This design was run with modified .lib files in place of the original ASAP7 PDK's. Gate delays, capacitances and power were changed (see the excerpt below), so these are not the results of the original ASAP7. The PDK's .lef, .gds and wire RC files are unchanged.

===== src/rtl/framebuffer_uart_dumper_if.sv =====
`default_nettype none
// +------------------------------------------------------------------+
// | framebuffer_uart_dumper_if                                       |
// | VdRam request/grant read port shared through the external arbiter|
// | Rev 1.0                                                          |
// +------------------------------------------------------------------+
interface framebuffer_uart_dumper_if;
    logic        rd_req;
    logic [18:0] rd_addr;
    logic        rd_gnt;
    logic [7:0]  rd_data;

    modport master (output rd_req, rd_addr, input rd_gnt, rd_data);
    modport slave  (input rd_req, rd_addr, output rd_gnt, rd_data);
endinterface
`default_nettype wire


===== src/rtl/framebuffer_uart_dumper.sv =====
`default_nettype none
// +------------------------------------------------------------------+
// | framebuffer_uart_dumper                                          |
// | Streams header, raster pixels and (CHECKSUM_EN) an XOR byte      |
// | from VdRam over a UART 8N1 line.                                 |
// | Rev 1.0                                                          |
// +------------------------------------------------------------------+
module framebuffer_uart_dumper #(
    parameter int CLKS_PER_BIT = 434,
    parameter int MAX_PIXELS   = 307200
) (
    input  wire logic                  CLOCK_50,
    input  wire logic                  reset,
    input  wire logic                  start,
    input  wire logic [9:0]            frame_w,
    input  wire logic [9:0]            frame_h,
    framebuffer_uart_dumper_if.master  rd,
    output logic                       uart_tx,
    output logic                       busy,
    output logic                       done,
    output logic                       error
);

    localparam int              c_TMR_W    = $clog2(CLKS_PER_BIT);
    localparam logic [c_TMR_W-1:0] c_TMR_LAST = c_TMR_W'(CLKS_PER_BIT - 1);
    localparam logic [19:0]     c_MAX_N    = 20'(MAX_PIXELS);

    typedef enum logic [2:0] {
        S_IDLE  = 3'd0,
        S_HDR   = 3'd1,
        S_FETCH = 3'd2,
        S_WAIT  = 3'd3,
        S_SEND  = 3'd4,
        S_CKSUM = 3'd5,
        S_DONE  = 3'd6
    } state_t;

    state_t              r_state;
    state_t              w_next;

    logic [9:0]          r_w;
    logic [9:0]          r_h;
    logic [19:0]         r_n;
    logic [18:0]         r_pix;
    logic [2:0]          r_hdr_idx;
    logic [7:0]          r_tx_byte;
    logic                r_error;
`ifdef CHECKSUM_EN
    logic [7:0]          r_cksum;
`endif

    logic                r_tx_active;
    logic [8:0]          r_shift;
    logic [3:0]          r_bit_cnt;
    logic [c_TMR_W-1:0]  r_bit_tmr;
    logic                r_tx_line;

    logic [19:0]         w_n;
    logic                w_oversize;
    logic                w_accept;
    logic                w_tx_ready;
    logic                w_last_pix;
    logic [7:0]          w_hdr_byte;
    logic                w_load;
    logic [7:0]          w_load_byte;
    logic                w_done;

    assign w_n        = {10'd0, frame_w} * {10'd0, frame_h};
    assign w_oversize = (w_n > c_MAX_N);
    assign w_accept   = (r_state == S_IDLE) && start;
    // The shifter can take a new byte on the last cycle of a stop bit, so bytes can abut
    assign w_tx_ready = !r_tx_active || ((r_bit_tmr == '0) && (r_bit_cnt == 4'd9));
    assign w_last_pix = ({1'b0, r_pix} == (r_n - 20'd1));

    always_comb begin
        case (r_hdr_idx)
            3'd0:    w_hdr_byte = 8'hA5;
            3'd1:    w_hdr_byte = 8'h5A;
            3'd2:    w_hdr_byte = {6'b0, r_w[9:8]};
            3'd3:    w_hdr_byte = r_w[7:0];
            3'd4:    w_hdr_byte = {6'b0, r_h[9:8]};
            default: w_hdr_byte = r_h[7:0];
        endcase
    end

    always_ff @(posedge CLOCK_50 or posedge reset) begin
        if (reset) r_state <= S_IDLE;
        else       r_state <= w_next;
    end

    always_comb begin
        w_next      = r_state;
        w_load      = 1'b0;
        w_load_byte = r_tx_byte;
        w_done      = 1'b0;
        rd.rd_req   = 1'b0;
        case (r_state)
            S_IDLE: begin
                if (start && !w_oversize) w_next = S_HDR;
            end
            S_HDR: begin
                if (w_tx_ready) begin
                    w_load      = 1'b1;
                    w_load_byte = w_hdr_byte;
                    if (r_hdr_idx == 3'd5) w_next = (r_n == 20'd0) ? S_DONE : S_FETCH;
                end
            end
            S_FETCH: begin
                rd.rd_req = 1'b1;
                if (rd.rd_gnt) w_next = S_WAIT;
            end
            S_WAIT: w_next = S_SEND;
            S_SEND: begin
                if (w_tx_ready) begin
                    w_load      = 1'b1;
                    w_load_byte = r_tx_byte;
`ifdef CHECKSUM_EN
                    if (w_last_pix) w_next = S_CKSUM;
`else
                    if (w_last_pix) w_next = S_DONE;
`endif
                    else            w_next = S_FETCH;
                end
            end
            S_CKSUM: begin
`ifdef CHECKSUM_EN
                if (w_tx_ready) begin
                    w_load      = 1'b1;
                    w_load_byte = r_cksum;
                    w_next      = S_DONE;
                end
`else
                w_next = S_DONE;
`endif
            end
            S_DONE: begin
                // Wait until the final stop bit has fully elapsed
                if (!r_tx_active) begin
                    w_done = 1'b1;
                    w_next = S_IDLE;
                end
            end
            default: w_next = S_IDLE;
        endcase
    end

    always_ff @(posedge CLOCK_50 or posedge reset) begin
        if (reset) begin
            r_w       <= '0;
            r_h       <= '0;
            r_n       <= '0;
            r_pix     <= '0;
            r_hdr_idx <= '0;
            r_tx_byte <= '0;
            r_error   <= 1'b0;
`ifdef CHECKSUM_EN
            r_cksum   <= '0;
`endif
        end else begin
            r_error <= w_accept && w_oversize;
            if (w_accept && !w_oversize) begin
                r_w       <= frame_w;
                r_h       <= frame_h;
                r_n       <= w_n;
                r_pix     <= '0;
                r_hdr_idx <= '0;
`ifdef CHECKSUM_EN
                r_cksum   <= '0;
`endif
            end
            if ((r_state == S_HDR) && w_load) r_hdr_idx <= r_hdr_idx + 3'd1;
            // rd_data is sampled on the second edge after the grant cycle
            if (r_state == S_WAIT) begin
                r_tx_byte <= rd.rd_data;
`ifdef CHECKSUM_EN
                r_cksum   <= r_cksum ^ rd.rd_data;
`endif
            end
            if ((r_state == S_SEND) && w_load && !w_last_pix) r_pix <= r_pix + 19'd1;
        end
    end

    always_ff @(posedge CLOCK_50 or posedge reset) begin
        if (reset) begin
            r_tx_active <= 1'b0;
            r_shift     <= '1;
            r_bit_cnt   <= '0;
            r_bit_tmr   <= '0;
            r_tx_line   <= 1'b1;
        end else if (w_load) begin
            r_tx_active <= 1'b1;
            r_shift     <= {1'b1, w_load_byte};
            r_bit_cnt   <= '0;
            r_bit_tmr   <= c_TMR_LAST;
            r_tx_line   <= 1'b0;
        end else if (r_tx_active) begin
            if (r_bit_tmr != '0) begin
                r_bit_tmr <= r_bit_tmr - 1'b1;
            end else if (r_bit_cnt == 4'd9) begin
                r_tx_active <= 1'b0;
                r_tx_line   <= 1'b1;
            end else begin
                r_tx_line <= r_shift[0];
                r_shift   <= {1'b1, r_shift[8:1]};
                r_bit_cnt <= r_bit_cnt + 4'd1;
                r_bit_tmr <= c_TMR_LAST;
            end
        end
    end

    assign rd.rd_addr = r_pix;
    assign uart_tx    = r_tx_line;
    assign busy       = (r_state != S_IDLE) && !w_done;
    assign done       = w_done;
    assign error      = r_error;

endmodule
`default_nettype wire


===== src/flat_wrapper.sv =====
// flat-port wrapper written by rule: the top's interface ports become plain ports
module framebuffer_uart_dumper_flat 
#(
    parameter int CLKS_PER_BIT = 434,
    parameter int MAX_PIXELS   = 307200
)
  (CLOCK_50, reset, start, frame_w, frame_h, uart_tx, busy, done, error, rd_rd_req, rd_rd_addr, rd_rd_gnt, rd_rd_data);
  framebuffer_uart_dumper_if rd_i ();
  input  wire logic CLOCK_50;
  input  wire logic reset;
  input  wire logic start;
  input  wire logic [9:0] frame_w;
  input  wire logic [9:0] frame_h;
  output logic uart_tx;
  output logic busy;
  output logic done;
  output logic error;
  output wire logic [$bits(rd_i.rd_req)-1:0] rd_rd_req;
  output wire logic [$bits(rd_i.rd_addr)-1:0] rd_rd_addr;
  input wire logic [$bits(rd_i.rd_gnt)-1:0] rd_rd_gnt;
  input wire logic [$bits(rd_i.rd_data)-1:0] rd_rd_data;
  assign rd_rd_req = rd_i.rd_req;
  assign rd_rd_addr = rd_i.rd_addr;
  assign rd_i.rd_gnt = rd_rd_gnt;
  assign rd_i.rd_data = rd_rd_data;
  framebuffer_uart_dumper #(.CLKS_PER_BIT(CLKS_PER_BIT), .MAX_PIXELS(MAX_PIXELS)) u_core (.CLOCK_50(CLOCK_50), .reset(reset), .start(start), .frame_w(frame_w), .frame_h(frame_h), .rd(rd_i), .uart_tx(uart_tx), .busy(busy), .done(done), .error(error));
endmodule

===== config.mk =====
export PLATFORM = asap7
export DESIGN_NAME = framebuffer_uart_dumper_flat
export DESIGN_NICKNAME = d
export VERILOG_FILES = /design/src/rtl/framebuffer_uart_dumper_if.sv /design/src/rtl/framebuffer_uart_dumper.sv /design/src/flat_wrapper.sv
export SDC_FILE = /design/constraint.sdc
export NUM_CORES = 1
export LEC_CHECK = 0
export ABC_AREA = 0
export BC_NLDM_LIB_FILES = /design/modified/asap7sc7p5t_AO_RVT_FF_nldm_211120.lib /design/modified/asap7sc7p5t_INVBUF_RVT_FF_nldm_220122.lib /design/modified/asap7sc7p5t_OA_RVT_FF_nldm_211120.lib /design/modified/asap7sc7p5t_SIMPLE_RVT_FF_nldm_211120.lib /design/modified/asap7sc7p5t_SEQ_RVT_FF_nldm_220123.lib
export BUFFER_PORTS_ARGS = -buffer_cell BUFx2_ASAP7_75t_R
export CAP_MARGIN = 20
export CORE_ASPECT_RATIO = 0.6
export CORE_MARGIN = 2
export CORE_UTILIZATION = 42
export CORNER = BC
export CTS_CLUSTER_DIAMETER = 30
export DETAILED_ROUTE_END_ITERATION = 16
export GPL_TIMING_DRIVEN = 0
export SLEW_MARGIN = 10
export SYNTH_ARGS = -nofsm -noshare
export SYNTH_HDL_FRONTEND = slang
export SYNTH_SLANG_ARGS = --single-unit
export TNS_END_PERCENT = 20

===== constraint.sdc =====
# times in ps, capacitances in fF
create_clock -name CLOCK_50 -period 1000 [get_ports CLOCK_50]
set_clock_uncertainty 20 [all_clocks]
set_input_delay 0 -clock CLOCK_50 [delete_from_list [all_inputs] [get_ports CLOCK_50]]
set_output_delay 0 -clock CLOCK_50 [all_outputs]
set_load 0.5 [all_outputs]

===== asap7_excerpts/config.mk =====
# Some lines of asap7/config.mk
# A value set with ?= is a default, which the design's own settings replace.
export DONT_USE_CELLS          = *x1p*_ASAP7* *xp*_ASAP7*
export DONT_USE_CELLS          += SDF* ICG*
export MIN_ROUTING_LAYER       ?= M2
export MIN_CLK_ROUTING_LAYER   ?= M4
export MAX_ROUTING_LAYER       ?= M7

===== asap7_excerpts/tech.lef =====
# Some lines of asap7/lef/asap7_tech_1x_201209.lef
LAYER M2
  TYPE ROUTING ;
  DIRECTION HORIZONTAL ;
  WIDTH 0.018 ;
  PITCH 0.045 0.036 ;
END M2
LAYER M3
  TYPE ROUTING ;
  DIRECTION VERTICAL ;
  PITCH 0.036 ;
  WIDTH 0.018 ;
END M3
LAYER M4
  TYPE ROUTING ;
  DIRECTION HORIZONTAL ;
  PITCH 0.048 ;
  WIDTH 0.024 ;
END M4
LAYER M5
  TYPE ROUTING ;
  DIRECTION VERTICAL ;
  PITCH 0.048 ;
  WIDTH 0.024 ;
END M5
LAYER M6
  TYPE ROUTING ;
  DIRECTION HORIZONTAL ;
  PITCH 0.064 ;
  WIDTH 0.032 ;
END M6
LAYER M7
  TYPE ROUTING ;
  DIRECTION VERTICAL ;
  PITCH 0.064 ;
  WIDTH 0.032 ;
  TYPE ROUTING ;
  DIRECTION VERTICAL ;
END M7
# Some lines of asap7/lef/asap7sc7p5t_28_R_1x_220121a.lef
SITE asap7sc7p5t
  CLASS CORE ;
  SIZE 0.054 BY 0.270 ;
END asap7sc7p5t

===== asap7_excerpts/setRC.tcl =====
# Some lines of asap7/setRC.tcl
# Resistance in kohm and capacitance in fF, per um of wire. Final timing uses extracted values instead.
set_layer_rc -layer M2 -resistance 4.62311E-02 -capacitance 1.84542E-01
set_layer_rc -layer M3 -resistance 3.63251E-02 -capacitance 1.53955E-01
set_layer_rc -layer M4 -resistance 2.03083E-02 -capacitance 1.89434E-01
set_layer_rc -layer M5 -resistance 1.93005E-02 -capacitance 1.71593E-01
set_layer_rc -layer M6 -resistance 1.18619E-02 -capacitance 1.76146E-01
set_layer_rc -layer M7 -resistance 1.25311E-02 -capacitance 1.47030E-01
set_wire_rc -signal -resistance 3.23151E-02 -capacitance 1.73323E-01
set_wire_rc -clock -resistance 5.13971E-02 -capacitance 1.44549E-01

===== asap7_excerpts/modified/cells.lib =====
/* modified .lib: these are not the original PDK's values */
/* An excerpt, not the whole library; the values are the modified ones that the flow read. Cells:
   for some kinds of gate, the type with the most instances after synthesis (run 1). Some cells of
   the worst setup path after layout (run 1) are included. Some of that path's arcs have their delay
   table, with only the index points near the path's slews and loads. Of an arc's conditions, only
   those that set its delay on the path are kept. Further tables are examples, with their first few
   index points only. Units and nominal conditions, the same in each file, are given once.
   Everything else is left out. */
/* /design/modified/asap7sc7p5t_AO_RVT_FF_nldm_211120.lib (modified) */
library (asap7sc7p5t_AO_RVT_FF_nldm_211120) {
  delay_model : table_lookup;
  capacitive_load_unit (1,ff);
  leakage_power_unit : "1pW";
  time_unit : "1ps";
  voltage_unit : "1V";
  nom_voltage : 0.77;
  lu_table_template (delay_template_7x7_x1) {
    variable_1 : input_net_transition;
    variable_2 : total_output_net_capacitance;
  }
  cell (AO21x1_ASAP7_75t_R) {
    area : 0.08748;
    leakage_power () {
      value : 74.6337;
    }
    pin (Y) {
      direction : output;
      function : "(A1 * A2) + (B)";
      max_capacitance : 46.08;
    }
    pin (A1) {
      direction : input;
      capacitance : 0.80601;
      rise_capacitance : 0.80601;
      fall_capacitance : 0.795076;
    }
    pin (A2) {
      direction : input;
      capacitance : 0.824425;
      rise_capacitance : 0.824425;
      fall_capacitance : 0.824201;
    }
    pin (B) {
      direction : input;
      capacitance : 0.824802;
      rise_capacitance : 0.814863;
      fall_capacitance : 0.824802;
    }
  }
  cell (AOI21x1_ASAP7_75t_R) {
    area : 0.11664;
    pin (Y) {
      direction : output;
      function : "(!A1 * !B) + (!A2 * !B)";
      max_capacitance : 23.04;
      timing () {
        related_pin : "A2";
        timing_sense : negative_unate;
        timing_type : combinational;
        cell_rise (delay_template_7x7_x1) {
          index_1 ("10, 20");
          index_2 ("0.36, 0.72");
          values ( \
            "7.29962, 8.24893", \
            "8.83123, 9.94943" \
          );
        }
      }
    }
    pin (A1) {
      direction : input;
      capacitance : 1.61173;
      rise_capacitance : 1.59026;
      fall_capacitance : 1.61173;
    }
    pin (A2) {
      direction : input;
      capacitance : 1.4167;
      rise_capacitance : 1.41549;
      fall_capacitance : 1.4167;
    }
    pin (B) {
      direction : input;
      capacitance : 1.61411;
      rise_capacitance : 1.61411;
      fall_capacitance : 1.61087;
    }
  }
}
/* /design/modified/asap7sc7p5t_INVBUF_RVT_FF_nldm_220122.lib (modified) */
library (asap7sc7p5t_INVBUF_RVT_FF_nldm_211120) {
  lu_table_template (delay_template_7x7_x1) {
    variable_1 : input_net_transition;
    variable_2 : total_output_net_capacitance;
  }
  cell (BUFx2_ASAP7_75t_R) {
    area : 0.0729;
    leakage_power () {
      value : 62.6246;
    }
    pin (Y) {
      direction : output;
      function : "A";
      max_capacitance : 92.16;
    }
    pin (A) {
      direction : input;
      capacitance : 0.55396;
      rise_capacitance : 0.55396;
      fall_capacitance : 0.553638;
    }
  }
  cell (BUFx4f_ASAP7_75t_R) {
    area : 0.11664;
    pin (Y) {
      direction : output;
      function : "A";
      max_capacitance : 184.32;
      timing () {
        related_pin : "A";
        timing_sense : positive_unate;
        timing_type : combinational;
        cell_rise (delay_template_7x7_x1) {
          index_1 ("5, 10");
          index_2 ("5.76, 11.52");
          values ( \
            "8.21817, 10.5055", \
            "9.05576, 11.3599" \
          );
        }
      }
    }
    pin (A) {
      direction : input;
      capacitance : 1.04635;
      rise_capacitance : 1.04635;
      fall_capacitance : 1.04581;
    }
  }
  cell (INVx1_ASAP7_75t_R) {
    area : 0.04374;
    leakage_power () {
      value : 37.5086;
    }
    pin (Y) {
      direction : output;
      function : "!A";
      max_capacitance : 46.08;
      timing () {
        related_pin : "A";
        timing_sense : negative_unate;
        timing_type : combinational;
        cell_rise (delay_template_7x7_x1) {
          index_1 ("10, 20");
          index_2 ("1.44, 2.88");
          values ( \
            "5.96524, 8.55998", \
            "7.85713, 10.9305" \
          );
        }
      }
    }
    pin (A) {
      direction : input;
      capacitance : 0.847808;
      rise_capacitance : 0.847761;
      fall_capacitance : 0.847808;
    }
  }
}
/* /design/modified/asap7sc7p5t_OA_RVT_FF_nldm_211120.lib (modified) */
library (asap7sc7p5t_OA_RVT_FF_nldm_211120) {
  lu_table_template (delay_template_7x7_x1) {
    variable_1 : input_net_transition;
    variable_2 : total_output_net_capacitance;
  }
  cell (OA211x2_ASAP7_75t_R) {
    area : 0.11664;
    leakage_power () {
      value : 68.1194;
    }
    pin (Y) {
      direction : output;
      function : "(A1 * B * C) + (A2 * B * C)";
      max_capacitance : 92.16;
      timing () {
        related_pin : "B";
        timing_sense : positive_unate;
        timing_type : combinational;
        when : "(A1 * !A2 * C)";
        cell_rise (delay_template_7x7_x1) {
          index_1 ("10, 20");
          index_2 ("5.76, 11.52");
          values ( \
            "15.761, 20.3426", \
            "16.9333, 21.5059" \
          );
        }
      }
    }
    pin (A1) {
      direction : input;
      capacitance : 0.730574;
      rise_capacitance : 0.724463;
      fall_capacitance : 0.730574;
    }
    pin (A2) {
      direction : input;
      capacitance : 0.770066;
      rise_capacitance : 0.76959;
      fall_capacitance : 0.770066;
    }
    pin (B) {
      direction : input;
      capacitance : 0.589973;
      rise_capacitance : 0.589973;
      fall_capacitance : 0.580893;
    }
    pin (C) {
      direction : input;
      capacitance : 0.603802;
      rise_capacitance : 0.603802;
      fall_capacitance : 0.592842;
    }
  }
}
/* /design/modified/asap7sc7p5t_SIMPLE_RVT_FF_nldm_211120.lib (modified) */
library (asap7sc7p5t_SIMPLE_RVT_FF_nldm_250407) {
  lu_table_template (delay_template_7x7) {
    variable_1 : input_net_transition;
    variable_2 : total_output_net_capacitance;
  }
  power_lut_template (power_template_7x7) {
    variable_1 : input_transition_time;
    variable_2 : total_output_net_capacitance;
  }
  cell (AND2x2_ASAP7_75t_R) {
    area : 0.08748;
    cell_leakage_power : 55.7476;
    leakage_power () {
      value : 55.7476;
    }
    pin (Y) {
      direction : output;
      function : "(A * B)";
      max_capacitance : 92.16;
      timing () {
        related_pin : "B";
        timing_sense : positive_unate;
        timing_type : combinational;
        cell_rise (delay_template_7x7) {
          index_1 ("5, 10, 20");
          index_2 ("2.88, 5.76");
          values ( \
            "15.6989, 19.6715", \
            "17.0273, 21.0122", \
            "19.4793, 23.4832" \
          );
        }
      }
      internal_power () {
        related_pin : "B";
        rise_power (power_template_7x7) {
          index_1 ("5, 10");
          index_2 ("1.44, 2.88");
          values ( \
            "0.537051, 0.554985", \
            "0.52893, 0.544606" \
          );
        }
      }
    }
    pin (A) {
      direction : input;
      capacitance : 0.627735;
      rise_capacitance : 0.627735;
      fall_capacitance : 0.615202;
    }
    pin (B) {
      direction : input;
      capacitance : 0.640482;
      rise_capacitance : 0.639514;
      fall_capacitance : 0.640482;
    }
  }
  cell (FAx1_ASAP7_75t_R) {
    area : 0.20412;
    cell_leakage_power : 110.527;
    leakage_power () {
      value : 110.527;
    }
    pin (CON) {
      direction : output;
      function : "(!A * !B) + (!A * !CI) + (!B * !CI)";
      max_capacitance : 46.08;
      internal_power () {
        related_pin : "CI";
        rise_power (power_template_7x7) {
          index_1 ("5, 10, 20");
          index_2 ("0.72, 1.44");
          values ( \
            "0.377743, 0.380345", \
            "0.372184, 0.376264", \
            "0.363437, 0.369388" \
          );
        }
      }
    }
    pin (SN) {
      direction : output;
      function : "(A * B * !CI) + (A * !B * CI) + (!A * B * CI) + (!A * !B * !CI)";
      max_capacitance : 46.08;
      timing () {
        related_pin : "B";
        timing_sense : positive_unate;
        timing_type : combinational;
        when : "(A * !CI)";
        cell_fall (delay_template_7x7) {
          index_1 ("5, 10, 20");
          index_2 ("0.72, 1.44, 2.88");
          values ( \
            "14.6941, 19.7621, 29.738", \
            "15.3552, 20.4611, 30.4728", \
            "16.6201, 21.7505, 31.7846" \
          );
        }
      }
    }
    pin (A) {
      direction : input;
      capacitance : 2.45194;
      rise_capacitance : 2.45194;
      fall_capacitance : 2.44968;
    }
    pin (B) {
      direction : input;
      capacitance : 2.69038;
      rise_capacitance : 2.68645;
      fall_capacitance : 2.69038;
    }
    pin (CI) {
      direction : input;
      capacitance : 1.98155;
      rise_capacitance : 1.97885;
      fall_capacitance : 1.98155;
    }
  }
  cell (NAND2x1_ASAP7_75t_R) {
    area : 0.08748;
    cell_leakage_power : 64.2601;
    leakage_power () {
      value : 64.2601;
    }
    pin (Y) {
      direction : output;
      function : "(!A) + (!B)";
      max_capacitance : 46.08;
      timing () {
        related_pin : "A";
        timing_sense : negative_unate;
        timing_type : combinational;
        cell_rise (delay_template_7x7) {
          index_1 ("5, 10");
          index_2 ("0.72, 1.44");
          values ( \
            "5.04071, 6.34218", \
            "6.10609, 7.41533" \
          );
        }
      }
    }
    pin (A) {
      direction : input;
      capacitance : 0.949502;
      rise_capacitance : 0.949502;
      fall_capacitance : 0.919873;
    }
    pin (B) {
      direction : input;
      capacitance : 0.950884;
      rise_capacitance : 0.949467;
      fall_capacitance : 0.950884;
    }
  }
  cell (NOR2x1_ASAP7_75t_R) {
    area : 0.08748;
    cell_leakage_power : 53.6713;
    leakage_power () {
      value : 53.6713;
    }
    pin (Y) {
      direction : output;
      function : "(!A * !B)";
      max_capacitance : 46.08;
      timing () {
        related_pin : "A";
        timing_sense : negative_unate;
        timing_type : combinational;
        cell_rise (delay_template_7x7) {
          index_1 ("5, 10");
          index_2 ("0.72, 1.44, 2.88");
          values ( \
            "5.90341, 7.54702, 10.7617", \
            "6.96379, 8.65986, 11.8906" \
          );
        }
      }
    }
    pin (A) {
      direction : input;
      capacitance : 1.39448;
      rise_capacitance : 1.34752;
      fall_capacitance : 1.39448;
    }
    pin (B) {
      direction : input;
      capacitance : 1.41336;
      rise_capacitance : 1.41336;
      fall_capacitance : 1.41085;
    }
  }
  cell (OR3x1_ASAP7_75t_R) {
    area : 0.08748;
    cell_leakage_power : 65.526;
    leakage_power () {
      value : 65.526;
    }
    pin (Y) {
      direction : output;
      function : "(A) + (B) + (C)";
      max_capacitance : 46.08;
      timing () {
        related_pin : "A";
        timing_sense : positive_unate;
        timing_type : combinational;
        cell_rise (delay_template_7x7) {
          index_1 ("5, 10");
          index_2 ("0.72, 1.44, 2.88");
          values ( \
            "7.48915, 9.04958, 11.9743", \
            "8.54415, 10.1066, 13.037" \
          );
        }
      }
    }
    pin (A) {
      direction : input;
      capacitance : 0.823656;
      rise_capacitance : 0.823656;
      fall_capacitance : 0.822108;
    }
    pin (B) {
      direction : input;
      capacitance : 0.772616;
      rise_capacitance : 0.75784;
      fall_capacitance : 0.772616;
    }
    pin (C) {
      direction : input;
      capacitance : 0.814298;
      rise_capacitance : 0.797785;
      fall_capacitance : 0.814298;
    }
  }
  cell (TIEHIx1_ASAP7_75t_R) {
    area : 0.04374;
    cell_leakage_power : 0.838901;
    leakage_power () {
      value : 0.838901;
    }
    pin (H) {
      direction : output;
      function : "1";
    }
  }
  cell (XNOR2x2_ASAP7_75t_R) {
    area : 0.16038;
    cell_leakage_power : 197.587;
    leakage_power () {
      value : 197.587;
    }
    pin (Y) {
      direction : output;
      function : "(A * B) + (!A * !B)";
      max_capacitance : 92.16;
      timing () {
        related_pin : "B";
        timing_sense : non_unate;
        timing_type : combinational;
        cell_rise (delay_template_7x7) {
          index_1 ("5, 10, 20");
          index_2 ("1.44, 2.88");
          values ( \
            "13.1823, 14.6598", \
            "14.1362, 15.6092", \
            "15.8485, 17.3206" \
          );
        }
      }
    }
    pin (A) {
      direction : input;
      capacitance : 1.20129;
      rise_capacitance : 1.19417;
      fall_capacitance : 1.20129;
    }
    pin (B) {
      direction : input;
      capacitance : 1.12592;
      rise_capacitance : 1.12592;
      fall_capacitance : 1.01922;
    }
  }
}
/* /design/modified/asap7sc7p5t_SEQ_RVT_FF_nldm_220123.lib (modified) */
library (asap7sc7p5t_SEQ_RVT_FF_nldm_220123) {
  lu_table_template (delay_template_7x7) {
    variable_1 : input_net_transition;
    variable_2 : total_output_net_capacitance;
  }
  power_lut_template (passive_power_template_7x1) {
    variable_1 : input_transition_time;
  }
  cell (DFFASRHQNx1_ASAP7_75t_R) {
    area : 0.37908;
    leakage_power () {
      value : 114.403;
    }
    pin (QN) {
      direction : output;
      function : "IQN";
      max_capacitance : 46.08;
      timing () {
        related_pin : "CLK";
        timing_sense : non_unate;
        timing_type : rising_edge;
        cell_rise (delay_template_7x7) {
          index_1 ("5, 10");
          index_2 ("0.72, 1.44, 2.88");
          values ( \
            "37.6828, 41.2853, 47.2315", \
            "39.2282, 42.841, 48.7901" \
          );
        }
      }
    }
    pin (CLK) {
      direction : input;
      capacitance : 0.633972;
      rise_capacitance : 0.633972;
      fall_capacitance : 0.633727;
      internal_power () {
        when : "(!D * !RESETN * !SETN * !QN)";
        rise_power (passive_power_template_7x1) {
          index_1 ("5, 10");
          values ( \
            "0.284325, 0.280211" \
          );
        }
      }
    }
    pin (D) {
      direction : input;
      capacitance : 0.785521;
      rise_capacitance : 0.785521;
      fall_capacitance : 0.781844;
    }
    pin (RESETN) {
      direction : input;
      capacitance : 1.01167;
      rise_capacitance : 1.01167;
      fall_capacitance : 1.00838;
    }
    pin (SETN) {
      direction : input;
      capacitance : 1.46722;
      rise_capacitance : 1.46426;
      fall_capacitance : 1.46722;
    }
    ff (IQN,IQNN) {
      clear : "!SETN";
      clocked_on : "CLK";
      next_state : "!D";
      preset : "!RESETN";
    }
  }
}

Results with the modified .lib:
After elaboration in Yosys (flattened, before gate mapping)
Cells that the tools add are included.

storage, ports and cells
  register bits after elaboration = 98
  output and inout bits = 24
  logic and storage cells = 111
  input port bits = 32

cells by class
  multipliers = 1
  $add $sub $neg = 5
  reductions and logical operators = 28
  $lt $le $gt $ge = 1
  equality and inequality tests = 22
  muxes and demuxes = 41

operator list
  kind                                                   count
  two-way mux 9 bit                                      8
  one-hot mux 8 bit (5 select lines)                     1
  two-way mux 19 bit                                     2
  two-way mux 3 bit                                      10
  one-hot mux 3 bit (7 select lines)                     1
  == test 19 x 20 -> 1 bit                               1
  > comparator 20 x 19 -> 1 bit (second input constant)  1
  zero test 20 bit                                       1
  multiplier 10 x 10 -> 20 bit                           1
  subtractor 20 x 1 -> 20 bit (second input constant)    1
  adder 19 x 1 -> 19 bit (second input constant)         1
  two-way mux 4 bit                                      4
  two-way mux 8 bit                                      2
  == test 3 bit (second input constant)                  5
  two-way mux 1 bit                                      13
  == test 3 x 2 -> 1 bit (second input constant)         4
  != test 2 x 1 -> 1 bit (second input constant)         5
  logical AND 1 bit                                      9
  zero test 9 bit                                        1
  nonzero test 9 bit                                     1
  subtractor 9 x 1 -> 9 bit (second input constant)      1
  == test 3 x 1 -> 1 bit (second input constant)         2
  zero test 3 bit                                        2
  != test 2 bit (second input constant)                  3
  12 further kinds                                       18

Depth between registers and ports, before layout
Gate-level depths: netlist (run 1).

  word-level depth = 8
  mapped depth = 26
  mapped depth without buffers = 22

Least setup slack after synthesis (run 1)
No wires, ideal clock.

  path type = input -> register
  start = input frame_w[0]
  end = register u_core.r_n[9]
  required time = 964.4 ps
  arrival time = 383.8 ps
  library setup time = 15.6 ps
  path slack = 580.7 ps
  path buffers = 4
  stages on the path = 26
  path through = BUFx3 > BUFx2 > AND2x2 > XNOR2x2 > XNOR2x2 > FAx1 > INVx1 > FAx1 > INVx1 > FAx1 > INVx1 > FAx1 > XNOR2x2 > OR3x1 > NAND2x1 > AO21x1 > AO21x1 > AO21x1 > AO21x1 > XNOR2x2 > AND4x1 > OA211x2 > OAI21x1 > BUFx3 > BUFx4f > AOI21x1

between the ends
  cells in the longest elaborated chain, start to end = 4

ends and longest elaborated chain
  element                           RTL line                        source
  start: declaration                flat_wrapper.sv:12              input wire logic [9:0] frame_w;
  multiplier 10 x 10 -> 20 bit (*)  framebuffer_uart_dumper.sv:68   assign w_n = {10'd0, frame_w} * {10'd0, frame_h};
  > comparator 20 x 19 -> 1 bit     framebuffer_uart_dumper.sv:69   assign w_oversize = (w_n > c_MAX_N);
  zero test 1 bit                   framebuffer_uart_dumper.sv:161  if (w_accept && !w_oversize) begin
  logical AND 1 bit                 framebuffer_uart_dumper.sv:161
  end signal: assignment            framebuffer_uart_dumper.sv:164  r_n <= w_n;
  end: declaration                  framebuffer_uart_dumper.sv:43   logic [19:0] r_n;

Mark *: on every way between the ends. The rest lies on a longest branch, timed or not.
A chain may end at the register's enable or synchronous reset.

Worst setup path after layout (run 1)
  start = input frame_w[1]
  end = register u_core.r_w[5]

between the ends
  cells in the longest elaborated chain, start to end = 4

ends and longest elaborated chain
  element                        RTL line                        source
  multiplier 10 x 10 -> 20 bit   framebuffer_uart_dumper.sv:68
  > comparator 20 x 19 -> 1 bit  framebuffer_uart_dumper.sv:69
  zero test 1 bit                framebuffer_uart_dumper.sv:161
  logical AND 1 bit              framebuffer_uart_dumper.sv:161
  end signal: assignment         framebuffer_uart_dumper.sv:162  r_w <= frame_w;
  end: declaration               framebuffer_uart_dumper.sv:41   logic [9:0] r_w;

Every way passes these cells.

The excerpt's cells in the synthesized netlist (run 1)
cells by type
  library cell      count  area of all instances (µm²)
  INVx1             163    7.130
  AND2x2            130    11.372
  DFFASRHQNx1       97     36.771
  BUFx2             71     5.176
  XNOR2x2           67     10.745
  OA211x2           66     7.698
  AO21x1            63     5.511
  NOR2x1            63     5.511
  NAND2x1           59     5.161
  FAx1              57     11.635
  AOI21x1           51     5.949
  OR3x1             30     2.624
  BUFx4f            2      0.233
  TIEHIx1           1      0.044
  other types (28)  281    33.563
  total             1201   149.124

Cell delays on the worst setup path of the routed design (run 1)
With extracted wires. A load is pins plus wire; the timer also models wire resistance, so a delay can differ from the table's value at that load.

launch
  path type = input -> register
  input arrival = 0.0 ps

arcs
  library cell   arc       transitions   input wire delay (ps)  input transition (ps)  fanout  output load (fF)  cell delay (ps)  output arrival (ps)
  BUFx2          A -> Y    rise -> rise  0.1                    0.2                    1       1.84              6.6              6.7
  BUFx4f         A -> Y    rise -> rise  0.3                    5.1                    6       9.13              8.2              15.3
  BUFx2          A -> Y    rise -> rise  1.7                    11.6                   1       1.08              7.9              24.9
  BUFx2          A -> Y    rise -> rise  0.1                    3.7                    10      9.31              12.5             37.5
  AND2x2         B -> Y    rise -> rise  2.1                    19.2                   2       2.90              19.2             58.8
  XNOR2x2        A -> Y    rise -> rise  0.3                    12.0                   1       1.28              14.3             73.3
  XNOR2x2        B -> Y    rise -> fall  0.2                    5.5                    1       2.77              17.5             91.0
  FAx1           B -> SN   fall -> fall  0.2                    7.9                    1       1.05              17.3             108.4
  INVx1          A -> Y    fall -> rise  0.1                    14.1                   1       2.83              9.3              117.9
  FAx1           B -> SN   rise -> rise  0.2                    13.8                   1       1.23              18.4             136.5
  INVx1          A -> Y    rise -> fall  0.1                    19.1                   1       2.78              9.3              146.0
  FAx1           B -> CON  fall -> rise  0.1                    12.2                   3       2.96              16.1             162.1
  (+6 left out)  -         -             -                      -                      -       -                 -                -
  AO21x1         A2 -> Y   rise -> rise  0.1                    14.7                   2       2.02              17.5             281.5
  AO21x1         A2 -> Y   rise -> rise  0.2                    14.6                   3       2.60              19.0             300.7
  AO21x1         B -> Y    rise -> rise  0.2                    17.8                   2       2.30              16.8             317.7
  AO21x1         A2 -> Y   rise -> rise  0.2                    16.4                   1       1.26              15.8             333.7
  XNOR2x2        B -> Y    rise -> rise  0.1                    10.3                   2       2.29              15.0             348.8
  AND4x1         C -> Y    rise -> rise  0.2                    7.6                    1       1.10              21.2             370.2
  OA211x2        B -> Y    rise -> rise  0.2                    11.6                   6       6.52              15.5             385.9
  OAI21x1        A2 -> Y   rise -> fall  2.3                    16.4                   8       8.27              12.1             400.4
  BUFx3          A -> Y    fall -> fall  1.3                    25.0                   10      13.14             13.1             414.7
  BUFx6f         A -> Y    fall -> fall  2.4                    17.6                   10      16.01             10.4             427.5
  AOI21x1        A2 -> Y   fall -> rise  4.1                    16.5                   1       0.71              9.3              440.9
  BUFx2          A -> Y    rise -> rise  0.1                    11.3                   1       1.17              8.0              448.9

at the end point
  arrival time = 449.1 ps
  required time = 991.0 ps
  path slack = 541.9 ps

Results with the modified .lib:
==> results_dict.tcl, run 1 <==
set metrics [dict create \
    status "finished, final reports clean" \
    seq_area_frac_synth 0.2466 \
    cpMaxStageDelayCell "FAx1" \
    drive_gt1_frac 0.4472 \
    drtAntennaViolNets 0 \
    final_area_um2 174.5 \
    endpoint_kind "flop" \
    post-route-util 0.5030 \
    final_cell_mix "BUFx2 (272), INVx1 (162), AND2x2 (130)" \
    final_common_cell "BUFx2" \
    cts_tree "built" \
    wl_m2_um 1650 \
    relSlewSlack 0.7159 \
    cp_max_fo 10 \
    multi_input_area_um2 98.87 \
    clock_path_buffers 2 \
    avgViaCountPerCell 7.328 \
    cts.sinks 97 \
    synth_cell_types 42 \
    ys_warn_count 1 \
    gr-total-overflow 0 \
    fin_crit_ps 458.1 \
    core_area_um2 347.0 \
    required_ps 991 \
    worstMarginPinSlew_ps 90.92 \
    grt_max_degree 37 \
    post-cts-setup-buffer-count 0 \
    die_h_um 18.60 \
    async_flop_share 1.000 \
    dp.cells 1458 \
    ios 56 \
    numCtsBuffers 9 \
    ctsRootBufferMaster "BUFx8" \
    arrival_ps 449 \
    dr_wl_m4_um 334 \
    start_util 0.4298 \
    hpwl_um 2785 \
    drc_errors 0 \
    powerDensity_nw_per_um2 7798 \
    setup_viol_count_final 0 \
    drv_slew 0 \
    hold_viol 0 \
    fillers 1879 \
    num_antenna_cells 0 \
    die_x_um 28.33 \
    grt_pass1_wl_um 5580 \
    syn_to_final_growth_pct 17.03 \
    fin_tns_setup_ps 0 \
    synth_ff_type "DFFASRHQNx1" \
    clk_latency_ps 26 \
    critPathKind "primary input to flop" \
    synth_seq_cells 97 \
    h-tree-depth 3 \
    wl_m3_um 1538 \
    fin_nets 1600 \
    finalCritPeriodShare 0.4581 \
    die_area_um2 526.8 \
    critPathLaunchType "primary input" \
    fp-row-count 53 \
    seq_area_um2 36.77 \
    leakagePower_nw 92.19 \
    hp-class "primary input to flop" \
    gp_congestion 0.5727 \
    max_stage_delay_ps 37 \
    io_buffer_count 53 \
    dp_slack_ps 538.2 \
    vias 11890 \
    syn_avg_cell_area_um2 0.1242 \
    grtUsageTotal 0.08140 \
    rsz0062_at_grt "no" \
    ir_drop_uv 2733 \
    timing.final.ws_setup_ps 541.9 \
    fmax_ghz 2.183 \
    maxCapViolations 0 \
    postPlaceCellArea_um2 160.9 \
    firstDrtPassIters 4 \
    grt_pass1_vias 10410 \
    netlist_area_um2 149.1 \
    clk_pin_slew_ps 10 \
    drt_iter0_markers 396 \
    syn_inst 1201 \
    wirelength_um 3577 \
    fin_cells 1622 \
    routedWlPerCell_um 2.205 \
]
## area by class of cell
| cell class | instances | share of cell area |
|---|---|---|
| timing repair buffer | 203 | 0.08764 |
| clock buffer | 12 | 0.01454 |
| buffer | 82 | 0.03617 |
| inverter | 163 | 0.04094 |
| tie | 97 | 0.02431 |
| tap | 106 | 0.01771 |
| sequential | 97 | 0.2107 |
| clock inverter | 4 | 0.001504 |
| multi-input combinational | 858 | 0.5665 |
## sequential cells by signal (all words and copies together), names as in the netlist, 3 cells and up
register / count
u_core.r_bit_cnt: 4
u_core.r_bit_tmr: 9
u_core.r_h: 10
u_core.r_hdr_idx: 3
u_core.r_n: 20
u_core.r_shift: 8
u_core.r_state: 3
u_core.r_tx_byte: 8
u_core.r_w: 10
u_core.rd.rd_addr: 19
## stage by stage
stage	power, mW	hold WS [ps]
4_1_cts	1.358	0.006030
3_3_place_gp	1.211	-15.45
6_report	1.361	0.9506
2_1_floorplan	1.112	-21.84
5_1_grt	1.409	0.7225
3_5_place_dp	1.218	-15.39
## logic make-up (layout without fill, tap and decap cells)
group           count (synthesis)  in the layout  share of synthesized area
compound gates                262            262                     0.1978
xor+xnor                      104            104                     0.1122
fa+ha+maj                      76             76                    0.09474
buf+inv                       245            464                    0.09014
flops                          97             97                     0.2466
other cells                     1             97                  0.0002933
simple gates                  416            416                     0.2582
## timing repair
| action | 4_1_cts | 5_1_grt |
|---|---|---|
| hold buffers | 148 | 0 |
| endpoints found under the setup margin | 0 | 0 |
| gates resized for setup | 0 | 0 |
| hold endpoints to repair | 107 | 0 |
## power by group
group	switching (mW)	total [mW]	leakage, nW	internal (mW)
Combinational	0.562	1.01	83.6	0.447
Clock	0.0617	0.114	1.88	0.0519
Sequential	0.0606	0.238	6.71	0.177
Total	0.685	1.36	92.2	0.676
## cell usage after synthesis, types with 19 or more instances
library cell / n / area, um2
NAND2x1: 59 / 5.161
AND4x1: 22 / 2.245
AO21x1: 63 / 5.511
OA21x2: 27 / 2.756
XNOR2x2: 67 / 10.75
AND3x1: 61 / 5.336
XOR2x2: 33 / 5.293
OA211x2: 66 / 7.698
OR2x2: 24 / 2.100
OR3x1: 30 / 2.624
MAJx2: 19 / 2.493
NOR2x1: 63 / 5.511
FAx1: 57 / 11.63
DFFASRHQNx1: 97 / 36.77
AND2x2: 130 / 11.37
BUFx2: 71 / 5.176
AOI21x1: 51 / 5.949
INVx1: 163 / 7.130
## routing by layer
layer | up-vias | track usage | share of wire
M1 | 4367 | - | -
M2 | 6772 | 0.2267 | 0.46
M3 | 680 | 0.1432 | 0.43
M4 | 67 | 0.01916 | 0.093
M5 | 0 | 0.008927 | 0.015
M6 | 0 | 0 | 0
M7 | - | 0 | 0
## path summary, 6_finish.rpt
kind,endpoint,slack (ps),from,cells after the start
min in group asynchronous,u_core.rd.rd_addr[13],7,reset,10
max reg2reg,u_core.rd.rd_addr[9],650,u_core.r_n[2],13
min reg2reg,u_core.r_bit_tmr[3],22,u_core.r_bit_tmr[3],1
min,u_core.r_h[1],1,frame_h[1],8
max in group asynchronous,u_core.r_shift[3],895,reset,11
max,u_core.r_w[5],542,frame_w[1],29
## critical path, delay by kind of cell
kind / cells / cell delay (ps)
AOI/OAI and AO/OA: 7 / 106
xor gates and xnor gates: 4 / 70
adders and majority gates: 4 / 96
buffers and inverters: 10 / 94
and+or+nand+nor: 4 / 64
(Power assumes the default switching activity.)
==> inputs of run 2 (changes only) <==
Settings changed: ABC_AREA 0 to 1.
Clock period 1000 ps to 455 ps, I/O delays scaled along.
Results with the modified .lib:
==> results_dict.tcl, run 2 <==
set metrics [dict create \
    vias 10740 \
    hold-worst-slack_ps 2.114 \
    wirelength_um 3053 \
    synth.most_common_cell "INVx1" \
    die_area_um2 524.8 \
    h-tree-depth 3 \
    synth_seq_cells 97 \
    gr-usage-m3 0.1285 \
    final_cell_mix "INVx1 (312), NAND2x1 (274), BUFx2 (258)" \
    worstMarginPinSlew_ps 74.03 \
    status "finished, final reports clean" \
    regMostFlops "u_core.r_n" \
    dp_slack_ps 33.37 \
    maxCapViolations 0 \
    dr_wl_m4_um 223 \
    ys_warn_count 1 \
    fin_nets 1679 \
    async_flop_share 1.000 \
    fp-row-count 53 \
    synth_ff_type "DFFASRHQNx1" \
    cp.buffers_inverters 12 \
    synth.top_cell.area_share 0.2477 \
    whs_path_depth 7 \
    critPathLaunchType "primary input" \
    ir_drop_uv 6496 \
    clk_latency_ps 25 \
    drt_iter0_markers 236 \
    grt_pass1_wl_um 4966 \
    r2r_cells 24 \
    post-route-util 0.5080 \
    finalCritPeriodShare 0.9359 \
    gr-total-overflow 0 \
    setup_viol_count_final 0 \
    ys_top_cells_by_area "DFFASRHQNx1 (25%), NAND2x1 (16%), XOR2x2 (10%)" \
    cpMaxStageDelayCell "FAx1" \
    die_h_um 18.56 \
    rsz0062_at_grt "no" \
    core_area_um2 346.2 \
    fin_tns_setup_ps 0 \
    cts_tree "built" \
    seq_area_frac_synth 0.2477 \
    cp_max_fo 10 \
    fin_cells 1701 \
    grtUsageTotal 0.07192 \
    rrSetupSlack_ps 112 \
    r2r_end "u_core.rd.rd_addr[7]" \
    grt_max_degree 41 \
    max_stage_delay_ps 40 \
    relSlewSlack 0.7687 \
    endpoint_kind "flop" \
    grt_pass1_vias 9875 \
    cts_resized 0 \
    netlist_top_cells_count "INVx1 (313), NAND2x1 (274), DFFASRHQNx1 (97)" \
    ios 56 \
    path_depth 33 \
    synth_cell_types 45 \
    grt_use_m4 0.01528 \
    fillers 1903 \
    dp.cells 1512 \
    r2r_start "u_core.r_n[1]" \
    largest_reg_flops 20 \
    num_antenna_cells 0 \
    critPathTopFamily "buffers and inverters" \
    wl_m3_um 1323 \
    cts.sinks 97 \
    powerDensity_nw_per_um2 18640 \
    syn_to_final_growth_pct 18.47 \
    drive_gt1_frac 0.3342 \
    clock_path_buffers 2 \
    hp-class "primary input to flop" \
    m2_usage 0.1947 \
    leakagePower_nw 93.89 \
    cpMostUsedCell "BUFx2" \
    min_from "frame_w[6]" \
    arrival_ps 416 \
    io_buffer_count 55 \
    top_usage_layer "M2" \
    hold_buffers 173 \
    final_common_cell "INVx1" \
    synth.largest_area_cell "DFFASRHQNx1" \
    numCtsBuffers 9 \
    routedWlPerCell_um 1.795 \
    clk_pin_slew_ps 9 \
    netlist_area_um2 148.5 \
    fin_crit_ps 425.8 \
    post-cts-setup-buffer-count 0 \
    drv_slew 0 \
    critPathKind "primary input to flop" \
    multi_input_area_um2 93.63 \
    fmax_ghz 2.348 \
    firstDrtPassIters 4 \
    gp_congestion 0.5619 \
    whs_endpoint "u_core.r_w[6]" \
    seq_area_um2 36.77 \
    wl_m2_um 1435 \
    avgViaCountPerCell 6.313 \
    drc_errors 0 \
    syn_inst 1253 \
    die_x_um 28.27 \
    drtAntennaViolNets 0 \
    timing.final.ws_setup_ps 29.17 \
    ctsRootBufferMaster "BUFx8" \
    required_ps 445 \
    syn_avg_cell_area_um2 0.1185 \
    hold_viol 0 \
    start_util 0.4288 \
    hpwl_um 2409 \
]
==> run 2: metal layers <==
layer / share of wire / vias to the layer above
M3: 0.43 / 445
M6: 0 / 0
M2: 0.47 / 6020
M7: 0 / -
M5: 0.023 / 0
M4: 0.073 / 55
M1: - / 4218
==> run 2: report_power, final <==
group / internal (mW) / switching [mW] / leakage [nW]
combinational: 1.07 / 1.37 / 85.3
sequential: 0.442 / 0.143 / 6.69
clock: 0.117 / 0.138 / 1.93
==> run 2: cell families (layout without fill, tap and decap cells) <==
kind of cell	Yosys count	after routing	synth area share
simple gates	431	431	0.2905
fa+ha+maj	62	62	0.08279
buf+inv	364	610	0.1213
xor+xnor	109	109	0.1181
flops	97	97	0.2477
compound gates	189	189	0.1394
other cells	1	97	0.0002946
==> run 2: how the worst max path moves through the flow <==
stage / slack, ps / from / to
3_5_place_dp: 33 / frame_h[8] / u_core.r_h[8]
2_1_floorplan: 76 / frame_h[8] / u_core.r_n[1]
3_3_place_gp: 34 / frame_h[8] / u_core.r_h[8]
6_report: 29 / frame_h[8] / u_core.r_h[7]
5_1_grt: 17 / frame_h[8] / u_core.r_h[7]
4_1_cts: 35 / frame_h[8] / u_core.r_h[8]
==> run 2: final cells by class <==
cell class                      instances  share of cell area
Clock inverter                          3            0.001326
Tap cell                              106             0.01757
Timing Repair Buffer                  230             0.09815
Tie cell                               97             0.02412
Buffer                                 45             0.02255
Inverter                              319             0.07991
Sequential cell                        97              0.2091
Multi-Input combinational cell        791              0.5324
Clock buffer                           13             0.01492
==> run 2: tightest hold or removal path, delay by kind of cell <==
kind                   cells  cell delay, ps
buffers and inverters      6              48
AOI/OAI and AO/OA          1               8
==> run 2: stage by stage <==
step	area (um2)	total power [mW]
5_1_grt	175.9	3.412
3_3_place_gp	159.8	2.939
4_1_cts	175.9	3.290
3_5_place_dp	160.4	2.954
6_report	175.9	3.279
2_1_floorplan	152.7	2.714
==> inputs of run 3 (changes only) <==
Settings changed: CORE_UTILIZATION 42 to 63, PLACE_DENSITY from default to 0.84, RECOVER_POWER from default to 50.
Results with the modified .lib:
==> results_dict.tcl, run 3 (same netlist as run 2, synthesis figures left out) <==
set metrics [dict create \
    status "finished, final reports clean" \
    worstMarginPinSlew_ps 102.7 \
    endpoint "u_core.r_h[7]" \
    hold_viol 0 \
    maxCapViolations 0 \
    relSlewSlack 0.6789 \
    regMostFlops "u_core.r_n" \
    grt_max_degree 37 \
    total_power_mw 3.260 \
    cpMostUsedCell "BUFx2" \
    start_util 0.6470 \
    io_buffer_count 55 \
    syn_to_final_growth_pct 18.55 \
    gp_congestion 0.5706 \
    fp-row-count 43 \
    postPlaceCellArea_um2 159.8 \
    drt_iter0_markers 298 \
    die_h_um 15.89 \
    die_x_um 23.82 \
    r2r_cells 24 \
    fin_crit_ps 424.9 \
    routedWlPerCell_um 1.820 \
    grtUsageTotal 0.1019 \
    multi_input_area_um2 93.63 \
    r2r_end "u_core.rd.rd_addr[8]" \
    r2r_start "u_core.r_n[1]" \
    required_ps 451 \
    timing.final.ws_setup_ps 30.11 \
    numCtsBuffers 9 \
    swShare 0.5102 \
    seq_area_um2 36.77 \
    pwr-share-comb 0.754 \
    ir_drop_uv 10020 \
    wirelength_um 3109 \
    fillers 1042 \
    gr-total-overflow 0 \
    grt_pass1_wl_um 5126 \
    max_stage_delay_ps 40 \
    ctsRootBufferMaster "BUFx4" \
    dp_slack_ps 38.42 \
    final_cell_mix "INVx1 (312), BUFx2 (291), NAND2x1 (274)" \
    rrSetupSlack_ps 111 \
    finalCritPeriodShare 0.9338 \
    setup_viol_count_final 0 \
    cp_max_fo 10 \
    firstDrtPassIters 4 \
    wl_m2_um 1109 \
    cts.sinks 97 \
    switchingPower_mw 1.663 \
    num_antenna_cells 0 \
    largest_reg_flops 20 \
    leakagePower_nw 93.45 \
    final_common_cell "INVx1" \
    post-route-util 0.7670 \
    arrival_ps 421 \
    post-cts-setup-buffer-count 0 \
    drive_gt1_frac 0.3453 \
    drc_errors 0 \
    clk_pin_slew_ps 19 \
    fin_tns_setup_ps 0 \
    powerDensity_nw_per_um2 18520 \
    p_int_mw 1.597 \
    fmax_ghz 2.354 \
    drtAntennaViolNets 0 \
    h-tree-depth 3 \
    startpoint "frame_h[8]" \
    vias 11390 \
    endpoint_kind "flop" \
    clock_path_buffers 2 \
    clk_latency_ps 30 \
    critPathLaunchType "primary input" \
    hpwl_um 2205 \
    final_area_um2 176.0 \
    power_frac_clock 0.065 \
    avgViaCountPerCell 6.671 \
    dr_wl_m4_um 410 \
    ios 56 \
    cts_resized 0 \
    critPathKind "primary input to flop" \
    grt_pass1_vias 10580 \
    drv_slew 0 \
    core_area_um2 229.5 \
    cts_tree "built" \
    rsz0062_at_grt "no" \
    wl_m3_um 1512 \
    fin_nets 1707 \
    hp-class "primary input to flop" \
    cpMaxStageDelayCell "FAx1" \
    pwr-share-seq 0.180 \
    die_area_um2 378.5 \
]
## run 3: cell types whose count changed in the layout (fill, tap and decap cells not counted)
cell and change:
BUFx3 -3, INVx6 +1, BUFx8 -11, BUFx2 +33, CKINVDCx6p67 +1, INVx2 -2
BUFx16f -2, BUFx24 -1, BUFx4 +9, BUFx6f +2
## run 3: worst min-delay path by stage
stage                              from                   to  slack, ps  cells past startpoint
after floorplan           rd_rd_data[0]  u_core.r_tx_byte[0]        -18                      1
after global placement    rd_rd_data[5]  u_core.r_tx_byte[5]        -11                      2
after detailed placement  rd_rd_data[5]  u_core.r_tx_byte[5]        -11                      2
after CTS                    frame_h[3]        u_core.r_h[3]       0.06                      8
after global routing         frame_w[4]        u_core.r_w[4]          1                      8
final                        frame_w[5]        u_core.r_w[5]        0.5                      8
## run 3: final cells by class
| class | instances | share of cell area |
|---|---|---|
| buffer | 45 | 0.02129 |
| clock buffer | 12 | 0.009361 |
| clock inverter | 3 | 0.003314 |
| inverter | 319 | 0.07986 |
| multi-input combinational | 791 | 0.5320 |
| sequential | 97 | 0.2089 |
| tap | 86 | 0.01425 |
| tie | 97 | 0.02411 |
| timing repair buffer | 258 | 0.1069 |
## run 3: power groups by stage
stage | clock (mW) | combinational (mW) | sequential, mW
2_1_floorplan | 0 | 2.14 | 0.575
3_3_place_gp | 0 | 2.31 | 0.589
3_5_place_dp | 0 | 2.34 | 0.590
4_1_cts | 0.212 | 2.44 | 0.585
5_1_grt | 0.222 | 2.56 | 0.597
6_report | 0.213 | 2.46 | 0.588
## run 3: worst max-delay path, delay by kind of cell
kind / cells / cell delay, ps
and+or+nand+nor: 8 / 67
buffers and inverters: 13 / 111
AOI/OAI and AO/OA: 5 / 55
xor gates and xnor gates: 4 / 76
adders and majority gates: 4 / 97
## run 3: per-layer routing
metal,up-vias,share of wire,global-route usage
M1,4273,-,-
M2,6158,0.36,0.2496
M3,892,0.49,0.2082
M4,71,0.13,0.01895
M5,0,0.025,0.01689
M6,0,0,0
M7,-,0,0
## run 3: per-stage QoR
stage / hold WS (ps) / instances
final: 0.4535 / 1708
after global placement: -10.68 / 1490
after floorplan: -17.57 / 1349
after global routing: 0.9732 / 1708
after detailed placement: -10.54 / 1492
after CTS: 0.05778 / 1708
## run 3: repair_timing
item | in CTS | in global routing
hold buffers | 201 | 0
endpoints found under the hold margin | 127 | 0
endpoints found under the setup margin | 0 | 0
